==> config.mk <==
export PLATFORM = ihp-sg13g2
export DESIGN_NAME = mem_rd_arbiter
export DESIGN_NICKNAME = d
export VERILOG_FILES = /design/src/rtl/mem_rd_arbiter_pkg.sv /design/src/rtl/mem_rd_arbiter_rr_pick.sv /design/src/rtl/mem_rd_arbiter.sv
export SDC_FILE = /design/constraint.sdc
export NUM_CORES = 1
export LEC_CHECK = 0
export ABC_AREA = 1
export BUFFER_PORTS_ARGS = -buffer_cell sg13g2_buf_2
export CAP_MARGIN = 10
export CORE_MARGIN = 20
export CORE_UTILIZATION = 45
export DETAILED_ROUTE_END_ITERATION = 6
export PLACE_DENSITY = 0.81
export SLEW_MARGIN = 25
export SYNTH_ARGS = -nofsm -noshare
export SYNTH_HDL_FRONTEND = slang
export SYNTH_SLANG_ARGS = --single-unit
==> constraint.sdc <==
create_clock -name clk -period 2.55 [get_ports clk]
set_input_delay 0.255 -clock clk [delete_from_list [all_inputs] [get_ports clk]]
set_output_delay 0.255 -clock clk [all_outputs]
set_load 0.005 [all_outputs]
==> src/rtl/mem_rd_arbiter_pkg.sv <==
// Shared definitions for the matrix_mem read-port arbiter: requester indices,
// FSM state encoding and address field widths.
package mem_rd_arbiter_pkg;

    localparam int REQ_ALU  = 0;
    localparam int REQ_CONV = 1;
    localparam int REQ_DISP = 2;

    localparam int SLOT_W = 2;
    localparam int ROW_W  = 3;
    localparam int COL_W  = 3;

    typedef enum logic [1:0] {
        ST_IDLE    = 2'd0,
        ST_GRANT   = 2'd1,
        ST_RELEASE = 2'd2
    } arb_state_t;

    // Index width that stays legal for a single requester.
    function automatic int idx_width(input int n);
        return (n > 1) ? $clog2(n) : 1;
    endfunction

endpackage

==> src/rtl/mem_rd_arbiter_rr_pick.sv <==
// Combinational round-robin priority encoder: first set bit of i_eligible
// searching upward from i_ptr, wrapping around.
module mem_rd_arbiter_rr_pick
    import mem_rd_arbiter_pkg::*;
#(
    parameter int N_REQ = 3,
    parameter int IDX_W = idx_width(N_REQ)
)
(
    input  logic [N_REQ-1:0] i_eligible,
    input  logic [IDX_W-1:0] i_ptr,
    output logic             o_found,
    output logic [IDX_W-1:0] o_idx
);

    // Walk offsets from farthest to nearest so the nearest hit wins.
    always_comb begin
        o_found = 1'b0;
        o_idx   = '0;
        for (int off = N_REQ - 1; off >= 0; off--) begin
            if (i_eligible[(int'(i_ptr) + off) % N_REQ]) begin
                o_found = 1'b1;
                o_idx   = IDX_W'((int'(i_ptr) + off) % N_REQ);
            end
        end
    end

endmodule

==> src/rtl/mem_rd_arbiter.sv <==
// Session-based round-robin arbiter sharing the matrix_mem read port among
// N_REQ requesters, with optional timeout preemption of long sessions.
module mem_rd_arbiter
    import mem_rd_arbiter_pkg::*;
#(
    parameter int N_REQ   = 3,
    parameter int TIMEOUT = 1023,
    parameter int DATA_W  = 16
)
(
    input  logic                      clk,
    input  logic                      rst,
    input  logic [N_REQ-1:0]          req,
    input  logic [SLOT_W*N_REQ-1:0]   req_slot,
    input  logic [ROW_W*N_REQ-1:0]    req_row,
    input  logic [COL_W*N_REQ-1:0]    req_col,
    output logic [N_REQ-1:0]          gnt,
    output logic [DATA_W-1:0]         rd_data,
    output logic [SLOT_W-1:0]         mem_rd_slot,
    output logic [ROW_W-1:0]          mem_rd_row,
    output logic [COL_W-1:0]          mem_rd_col,
    input  logic [DATA_W-1:0]         mem_rd_data,
    output logic [1:0]                owner_id,
    output logic                      busy,
    output logic                      timeout_err
);

    localparam int IDX_W = idx_width(N_REQ);
    localparam int CNT_W = (TIMEOUT > 0) ? $clog2(TIMEOUT + 1) : 1;
    localparam logic [CNT_W-1:0] CNT_MAX  = CNT_W'(TIMEOUT);
    localparam logic [IDX_W-1:0] LAST_IDX = IDX_W'(N_REQ - 1);

    arb_state_t         r_state;
    arb_state_t         w_state_next;
    logic [IDX_W-1:0]   r_owner;
    logic [IDX_W-1:0]   w_owner_next;
    logic [IDX_W-1:0]   r_rr_ptr;
    logic [IDX_W-1:0]   w_rr_ptr_next;
    logic [CNT_W-1:0]   r_cnt;
    logic [CNT_W-1:0]   w_cnt_next;
    logic [N_REQ-1:0]   r_mask;
    logic [N_REQ-1:0]   w_mask_next;
    logic               r_timeout_err;
    logic               w_timeout_err_next;

    logic [N_REQ-1:0]   w_eligible;
    logic [N_REQ-1:0]   w_owner_oh;
    logic               w_found;
    logic [IDX_W-1:0]   w_pick;
    logic [IDX_W-1:0]   w_ptr_after_owner;
    logic               w_owner_req;
    logic               w_other_pending;

    logic [SLOT_W-1:0]  w_slot_arr [N_REQ];
    logic [ROW_W-1:0]   w_row_arr  [N_REQ];
    logic [COL_W-1:0]   w_col_arr  [N_REQ];

    for (genvar gi = 0; gi < N_REQ; gi++) begin : g_req
        assign w_slot_arr[gi] = req_slot[gi*SLOT_W +: SLOT_W];
        assign w_row_arr[gi]  = req_row[gi*ROW_W +: ROW_W];
        assign w_col_arr[gi]  = req_col[gi*COL_W +: COL_W];
        assign w_owner_oh[gi] = (r_owner == IDX_W'(gi));
    end

    assign w_eligible        = req & ~r_mask;
    assign w_owner_req       = |(req & w_owner_oh);
    assign w_other_pending   = |(w_eligible & ~w_owner_oh);
    assign w_ptr_after_owner = (r_owner == LAST_IDX) ? '0 : r_owner + 1'b1;

    mem_rd_arbiter_rr_pick #(
        .N_REQ (N_REQ),
        .IDX_W (IDX_W)
    ) u_rr_pick (
        .i_eligible (w_eligible),
        .i_ptr      (r_rr_ptr),
        .o_found    (w_found),
        .o_idx      (w_pick)
    );

    always_comb begin
        w_state_next       = r_state;
        w_owner_next       = r_owner;
        w_rr_ptr_next      = r_rr_ptr;
        w_cnt_next         = r_cnt;
        w_mask_next        = r_mask & req;
        w_timeout_err_next = 1'b0;
        case (r_state)
            ST_IDLE: begin
                if (w_found) begin
                    w_owner_next = w_pick;
                    w_cnt_next   = '0;
                    w_state_next = ST_GRANT;
                end
            end
            ST_GRANT: begin
                w_cnt_next = (r_cnt == CNT_MAX) ? r_cnt : r_cnt + 1'b1;
                // A drop takes precedence over a coincident timeout.
                if (!w_owner_req) begin
                    w_state_next  = ST_RELEASE;
                    w_rr_ptr_next = w_ptr_after_owner;
                end else if ((TIMEOUT != 0) && (r_cnt == CNT_MAX) && w_other_pending) begin
                    w_state_next       = ST_RELEASE;
                    w_rr_ptr_next      = w_ptr_after_owner;
                    w_timeout_err_next = 1'b1;
                    w_mask_next        = w_mask_next | w_owner_oh;
                end
            end
            ST_RELEASE: begin
                w_state_next = ST_IDLE;
            end
            default: begin
                w_state_next = ST_IDLE;
            end
        endcase
    end

    always_ff @(posedge clk) begin
        if (rst) begin
            r_state       <= ST_IDLE;
            r_owner       <= IDX_W'(REQ_ALU);
            r_rr_ptr      <= '0;
            r_cnt         <= '0;
            r_mask        <= '0;
            r_timeout_err <= 1'b0;
        end else begin
            r_state       <= w_state_next;
            r_owner       <= w_owner_next;
            r_rr_ptr      <= w_rr_ptr_next;
            r_cnt         <= w_cnt_next;
            r_mask        <= w_mask_next;
            r_timeout_err <= w_timeout_err_next;
        end
    end

    assign busy        = (r_state == ST_GRANT);
    assign gnt         = busy ? w_owner_oh : '0;
    assign owner_id    = 2'(r_owner);
    assign timeout_err = r_timeout_err;
    assign rd_data     = mem_rd_data;
    assign mem_rd_slot = busy ? w_slot_arr[r_owner] : '0;
    assign mem_rd_row  = busy ? w_row_arr[r_owner]  : '0;
    assign mem_rd_col  = busy ? w_col_arr[r_owner]  : '0;

endmodule

After elaboration in Yosys (flattened, before gate mapping)
Index checks and enable logic that the tools add are counted.
{"block": "word_totals", "output_inout_bits": 31, "register_bits": 20, "in_bits": 45}
{"block": "classes", "order_cmp": 4, "n_reduce_logical": 11, "muxes": 42, "n_eq_ne": 8, "div_mod_pow": 3, "bitwise_logic": 10, "add_sub_neg": 4}
{"operator": "$lt A32 B4 Y1 const B", "count": 3}
{"operator": "$mod A32 B3 Y32 const B", "count": 2}
{"operator": "$mod A3 B3 Y32 const B", "count": 1}
{"operator": "$mux W3", "count": 10}
{"operator": "$mux W2", "count": 12}
{"operator": "$mux W10", "count": 2}
{"operator": "$pmux W10 S2", "count": 1}
{"operator": "$and A3 B3 Y3", "count": 4}
{"operator": "$bmux W3 S2", "count": 2}
{"operator": "$add A10 B1 Y10 const B", "count": 1}
{"operator": "$eq A10 B10 Y1 const B", "count": 1}
{"operator": "$mux W1", "count": 10}
{"operator": "$reduce_or A3 Y1", "count": 3}
{"operator": "$bmux W1 S2", "count": 3}
{"operator": "$not A3 Y3", "count": 2}
{"operator": "$reduce_and A2 Y1", "count": 3}
{"operator": "$bmux W2 S2", "count": 1}
{"operator": "$eq A2 B1 Y1 const B", "count": 2}
{"operator": "$logic_not A2 Y1", "count": 2}
{"operator": "$ne A2 B1 Y1 const B", "count": 2}
{"operator": "$pmux W2 S2", "count": 1}
{"operator": "$add A2 B1 Y3 const B", "count": 1}
{"operator": "$add A2 B2 Y3 const B", "count": 1}
{"operator": "$ge A3 B3 Y1 const B", "count": 1}
{"operator": "other kinds (10)", "count": 11}

Longest topological paths before layout
Gate-level depths: netlist (run 1).
{"block": "logic_depth", "ltp_word": 10, "mapped_depth": 11}

By module
A second synthesis (run 1) with hierarchy kept.
{"block": "unflattened", "hier_cells": 213, "hier_area_um2": 2541.8}
{"mod": "mem_rd_arbiter", "seq_area_each_um2": 979.8, "instances": 1, "cells_each": 185, "area_per_inst_um2": 2307.8}
{"mod": "mem_rd_arbiter_rr_pick", "seq_area_each_um2": 0.0, "instances": 1, "cells_each": 28, "area_per_inst_um2": 234.1}

Least setup slack after synthesis (run 1)
OpenSTA, ideal clock, no wires.
{"block": "synth_path", "kind": "register to register", "startpoint": "reg r_cnt[0]", "endpoint": "reg r_cnt[0]", "path_stages_with_launch": 10, "slack_ns": 1.371, "n_path_buf": 1, "t_arrival_ns": 1.053, "setup_time_ns": 0.126, "cell_sequence": "dfrbpq_1 > nand2_2 > nor3_2 > nand4_1 > nor2_2 > nand2_2 > o21ai_1 > buf_4 > nand3_1 > a21oi_1"}
{"block": "synth_between", "elab_chain_len": 3, "word_cells_on_any_way": 6, "cone_classes": "add/sub (1); eq/ne (2); mux (2); reduce/logical (1)"}
{"element": "start, declared", "line": "mem_rd_arbiter.sv:39", "text": "logic [CNT_W-1:0] r_cnt;"}
{"element": "start signal, assigned", "line": "mem_rd_arbiter.sv:129", "text": "r_cnt <= w_cnt_next;"}
{"element": "$add A10 B1 Y10 or $eq A10 B10 Y1 (tied branches)", "line": "mem_rd_arbiter.sv:96", "text": "w_cnt_next = (r_cnt == CNT_MAX) ? r_cnt : r_cnt + 1'b1;"}
{"element": "$mux W10 or $ne A2 B2 Y1 (tied branches)"}
{"element": "$pmux W10 S2 or $reduce_and A3 Y1 (tied branches)"}
Several ways; a longest one is shown, not always the timed one. The select of a mux whose other input is x is not followed.
A chain may end at the register's enable or synchronous reset.

Final worst setup path (run 1)
{"block": "layout_path", "startpoint": "reg r_state[0]", "endpoint": "out mem_rd_col[1]"}
{"block": "layout_between", "elab_chain_len": 2}
{"element": "start, declared", "line": "mem_rd_arbiter.sv:33", "text": "arb_state_t r_state;"}
{"element": "start signal, assigned", "line": "mem_rd_arbiter.sv:126", "text": "r_state <= w_state_next;"}
{"element": "$eq A2 B1 Y1", "line": "mem_rd_arbiter.sv:135", "text": "assign busy = (r_state == ST_GRANT);"}
{"element": "$mux W3", "line": "mem_rd_arbiter.sv:142", "text": "assign mem_rd_col = busy ? w_col_arr[r_owner] : '0;"}
{"element": "end, declared", "line": "mem_rd_arbiter.sv:21", "text": "output logic [COL_W-1:0] mem_rd_col,"}
Every way passes these cells.

==> impl_metrics.csv, run 1 <==
group,metric,value,unit
cts,cts_hold_buf,0,
cts,cts.clk_slew.worst_paths,0.04,ns
logic_synthesis,ys.flop_type,"dfrbpq_1",
setup_path,cpMaxStageDelayCell,"nor2_1",
detailed_routing,drt_iter0_markers,71,
global_route,grt_usage,5.900,%
place,routabilityCongestion,0.4719,
cts,clk_path_buf_depth,2,
setup_path,crit_buf_inv,3,
floorplanning,num_rows,19,
floorplanning,core_area,5343,sq um
power_and_ir_drop,leakage,153.7,nW
setup_path,worstReg2RegStart,"r_cnt[0]",
logic_synthesis,synth_common_cells,"nand2_1 (35), inv_1 (30), nand3_1 (24)",
final_layout,drive_gt1_share,22.14,%
global_route,antenna_found_initial,0,
detailed_routing,first_pass_iters,5,
floorplanning,die_h,114.9,um
place,dp_hpwl,4360,um
logic_synthesis,syn_area_per_cell,12.08,sq um
run,drv_cap,0,
setup_path,cp_cell_sequence,"nor2b_2 -> inv_1 -> buf_1 -> nor2_1 -> a22oi_1 -> o21ai_1 -> buf_2",
floorplanning,die_w,114.9,um
setup_path,cp_max_fo,7,
floorplanning,start_util,47.27,%
place,place_ws,1.072,ns
power_and_ir_drop,irDropWorstVdd,0.002133,V
sta,clock_skew,0.0004503,ns
sta,report.final.slew_viol_count,0,
setup_path,worstSetupStartpointType,"flop",
power_and_ir_drop,p_per_area,354.1,nW/um^2
final_layout,syn_to_final_growth,19.40,%
final_layout,diodes,0,
logic_synthesis,synth_top_area_share,38.80,%
sta,drv_fanout,0,
cts,htree_levels,2,
logic_synthesis,netlist_instances,209,
detailed_routing,ant_nets,0,
global_route,grt_max_degree,8,
logic_synthesis,synthDistinctLibCells,22,
setup_path,critPathLaunch,"r_state[0]",
power_and_ir_drop,power.total,0.001068,W
sta,finalWorstPathRequiredPeriod,1.658,ns
cts,ctsResizeCount,0,
cts,cts_tree,"built",
sta,rsz0062_at_grt,"false",
setup_path,path_class,"reg -> out",
logic_synthesis,ys_ff_latch,20,
cts,cts_sinks,20,
min_path,hp-class,"in -> reg",
place,io_buffers,43,
logic_synthesis,yosysWarnings,1,
cts,cts_made_buffers,5,
floorplanning,die_area,13210,sq um
cts,postCtsSetupBuffers,0,
detailed_routing,route.detailed.drc,0,
logic_synthesis,synth_most_common_cell,"nand2_1",
sta,relSlewSlack,88.91,%
setup_path,arrival,1.40,ns
sta,final.period_utilization,65.02,%
logic_synthesis,mappedNetlistArea,2526,sq um
sta,timing.fmax,0.6032,GHz
setup_path,worstSetupEndpointType,"output pin",
global_route,grt_pass1_vias,1437,
logic_synthesis,yosysSeqAreaShare,38.80,%
global_route,overflow,0,
sta,worst_pin_slew,0.2780,ns
logic_synthesis,synthTopCellsByArea,"dfrbpq_1 (39%), nand2_1 (10%), nand3_1 (8.6%), a21oi_1 (7.9%), inv_1 (6.5%)",
min_path,hp-start,"rst",
sta,setup_tns,0,ns
floorplanning,io_pins,76,
detailed_routing,vias_per_cell,5.427,
setup_path,required,2.30,ns
cts,insertion_delay,0.19,ns
global_route,grt_pass1_wl,8431,um
final_layout,final_util,56.43,%
final_layout,nNetsFinal,309,
setup_path,path_delay_family,"simple AND/OR/NAND/NOR gates",
final_layout,fillers,333,
detailed_routing,wire_per_inst,20.13,um
status,status,"complete, no violations",
setup_path,critPathMaxStageDelay,0.24,ns
detailed_routing,wirelength,5274,um
sta,hold_viol_final,0,
detailed_routing,vias,1422,
logic_synthesis,synth_area_leader_cell,"dfrbpq_1",
floorplanning,taps,0,
sta,worst_slack,0.8921,ns
cts,cts_root_buf,"buf_4",
sta,setup_viol,0,
state kept, by name (all words and copies together) (netlist names):
register     count
r_cnt           10
r_state          2
r_rr_ptr         2
r_mask           3
owner_id         2
timeout_err      1
stage by stage:
| step | instances | instance area, sq um | hold WS [ns] |
|---|---|---|---|
| after floorplan | 228 | 2664 | 0.2703 |
| after global placement | 257 | 2943 | 0.2895 |
| after detailed placement | 257 | 2943 | 0.2900 |
| after CTS | 262 | 3016 | 0.2313 |
| after global routing | 262 | 3016 | 0.2293 |
| final | 262 | 3016 | 0.2238 |
cell families after synthesis:
logic type | synth area share (%)
buffers and inverters | 12.57
DFF | 38.80
other | 0.2874
and+or+nand+nor | 32.40
AOI/OAI and AO/OA | 15.94
final cells by class:
type,instances,area (sq um),area share [%]
multi-input combinational,138,1221,40.49
sequential,20,979.8,32.49
timing repair buffer,49,433.6,14.38
inverter,30,163.3,5.415
tie,20,145.2,4.813
clock buffer,5,72.58,2.407
per-layer routing:
| layer | up-vias | GRT usage, % | routed length [um] |
|---|---|---|---|
| Metal2 | 624 | 16.97 | 3246 |
| Metal3 | 29 | 7.723 | 1896 |
| Metal1 | 769 | - | - |
| Metal4 | 0 | 0.1119 | 131 |
| Metal5 | - | 0 | 0 |
power breakdown:
part           switching [W]  internal (W)
clock              0.0000660     0.0000720
combinational       0.000265      0.000159
sequential         0.0000204      0.000485
total               0.000351      0.000716
cells in the final DEF, fill, tap and decap left out:
master    instances
a22oi_1           9
nor3_1            1
nor4_1            1
nand4_1           1
nor3_2            2
nor2b_2           3
nor2_2            1
tiehi            20
a21oi_1          22
buf_4             5
nor2b_1           5
inv_1            30
nand3_1          24
buf_1             6
nand2_1          35
dfrbpq_1         20
o21ai_1          10
nand2b_1          4
nand2_2           4
a221oi_1          1
buf_2            43
nor2_1           15
path summary, 6_finish.rpt:
kind | to | slack (ns) | cells after the start
max | mem_rd_col[1] | 0.89 | 7
min | r_mask[1] | 0.22 | 2
min reg2reg | r_mask[1] | 0.30 | 2
max reg2reg | r_cnt[4] | 1.06 | 9
Power figures use the tool's default switching activity.
==> inputs of run 2 (changes only) <==
==> constraint.sdc (replaced) <==
create_clock -name clk -period 1.6 [get_ports clk]
set_input_delay 0.16 -clock clk [delete_from_list [all_inputs] [get_ports clk]]
set_output_delay 0.16 -clock clk [all_outputs]
set_load 0.005 [all_outputs]
==> run 2 against run 1 <==
  * Die area stayed put
  * Sequential share of layout area decreased by 0.18 points
  * Register-to-register slack lost 0.84 ns
  * Wire length decreased by 0.95%
==> impl_metrics.csv, run 2 (synthesis gave the netlist of run 1 again) <==
group,metric,value,unit
detailed_routing,route.detailed.drc,0,
floorplanning,die_w,114.9,um
sta,timing.fmax,0.6994,GHz
final_layout,seqCellArea,979.8,sq um
sta,worst_pin_slew,0.2880,ns
floorplanning,core_area,5343,sq um
power_and_ir_drop,irDropWorstVdd,0.004450,V
detailed_routing,metal4WireLength,118,um
detailed_routing,wirelength,5224,um
detailed_routing,dr_wl_metal3,1819,um
final_layout,instances_no_fill,264,
place,io_buffers,43,
sta,finalWorstPathRequiredPeriod,1.430,ns
detailed_routing,vias_per_cell,5.277,
cts,cts.clk_slew.worst_paths,0.04,ns
final_layout,syn_to_final_growth,20.04,%
status,status,"complete, no violations",
cts,cts_hold_buf,0,
place,routabilityCongestion,0.4710,
global_route,antenna_found_initial,0,
power_and_ir_drop,p_per_area,559.0,nW/um^2
final_layout,multi_input_area,1221,sq um
final_layout,final_util,56.74,%
cts,insertion_delay,0.19,ns
setup_path,crit_buf_inv,3,
place,dp.cells,259,
final_layout,layout_commonest_cell,"buf_2",
final_layout,largestRegisters,"r_cnt x10, r_mask x3",
global_route,grt_max_degree,9,
cts,cts_sinks,20,
setup_path,cp_max_fo,7,
detailed_routing,vias,1393,
sta,relSlewSlack,88.52,%
global_route,grt_pass1_wl,8395,um
global_route,overflow,0,
cts,cts_made_buffers,5,
sta,final.period_utilization,89.37,%
setup_path,arrival,1.27,ns
setup_path,worstSetupStartpointType,"flop",
place,dp_hpwl,4383,um
sta,setup_tns,0,ns
power_and_ir_drop,leakage,153.2,nW
final_layout,nNetsFinal,311,
min_path,hp-class,"in -> reg",
cts,cts_tree,"built",
detailed_routing,drt_iter0_markers,112,
min_path,hp-start,"rst",
final_layout,largest_reg_flops,10,
setup_path,critPathMaxStageDelay,0.25,ns
floorplanning,num_rows,19,
cts,ctsResizeCount,0,
cts,cts_root_buf,"buf_4",
detailed_routing,wl_metal2,3286,um
final_layout,fillers,320,
detailed_routing,ant_nets,0,
detailed_routing,first_pass_iters,4,
cts,htree_levels,2,
run,drv_cap,0,
sta,clock_skew,0.004178,ns
setup_path,path_delay_family,"simple AND/OR/NAND/NOR gates",
sta,hold_viol_final,0,
sta,rsz0062_at_grt,"false",
cts,clk_path_buf_depth,2,
global_route,grt_pass1_vias,1389,
setup_path,path_class,"reg -> out",
cts,postCtsSetupBuffers,0,
final_layout,final_cell_mix,"buf_2 (44), nand2_1 (35), inv_1 (30)",
sta,setup_viol,0,
detailed_routing,wire_per_inst,19.79,um
floorplanning,die_h,114.9,um
global_route,grt_usage,5.925,%
sta,report.final.slew_viol_count,0,
setup_path,required,1.44,ns
setup_path,critPathLaunch,"owner_id[0]",
sta,drv_fanout,0,
final_layout,diodes,0,
floorplanning,taps,0,
floorplanning,die_area,13210,sq um
setup_path,worstReg2RegStart,"r_rr_ptr[0]",
power_and_ir_drop,power.total,0.001695,W
setup_path,cpMaxStageDelayCell,"nor2_1",
setup_path,worstSetupEndpointType,"output pin",
sta,holdWs,0.09910,ns
floorplanning,io_pins,76,
setup_path,cp_cell_sequence,"inv_1 -> nor2_1 -> inv_1 -> nor2_1 -> a22oi_1 -> o21ai_1 -> buf_2",
final_layout,drive_gt1_share,22.35,%
floorplanning,start_util,47.27,%
final_layout,largest_register,"r_cnt",
-- run 2: metrics by stage --
| stage | worst slack (ns) | area, sq um |
|---|---|---|
| after floorplan | 0.4212 | 2664 |
| after global placement | 0.2536 | 2959 |
| after detailed placement | 0.2481 | 2959 |
| after CTS | 0.1614 | 3032 |
| after global routing | 0.004277 | 3032 |
| final | 0.1701 | 3032 |
-- run 2: where the power goes --
part	internal (W)	total [W]	switching [W]
Clock	0.000115	0.000223	0.000108
Combinational	0.000262	0.000666	0.000405
Sequential	0.000773	0.000805	0.0000324
-- run 2: layout make-up --
class / count / share of cell area (%)
multi-input cells: 138 / 40.28
flip-flops and latches: 20 / 32.32
inverters: 30 / 5.386
tie cells: 20 / 4.788
clock buffers: 5 / 2.394
repair buffers: 51 / 14.84
-- run 2: final timing paths --
check	cells after the start	end	slack, ns
max	7	mem_rd_col[1]	0.17
max reg2reg	11	r_cnt[5]	0.22
min reg2reg	2	r_mask[1]	0.31
min	2	r_cnt[6]	0.1
-- run 2: metal layers --
| metal | GRT usage, % | up-vias | part of all wire (%) |
|---|---|---|---|
| Metal5 | 0 | - | 0 |
| Metal4 | 0.1119 | 0 | 2.3 |
| Metal3 | 7.666 | 28 | 35 |
| Metal2 | 17.16 | 592 | 63 |
| Metal1 | - | 773 | - |
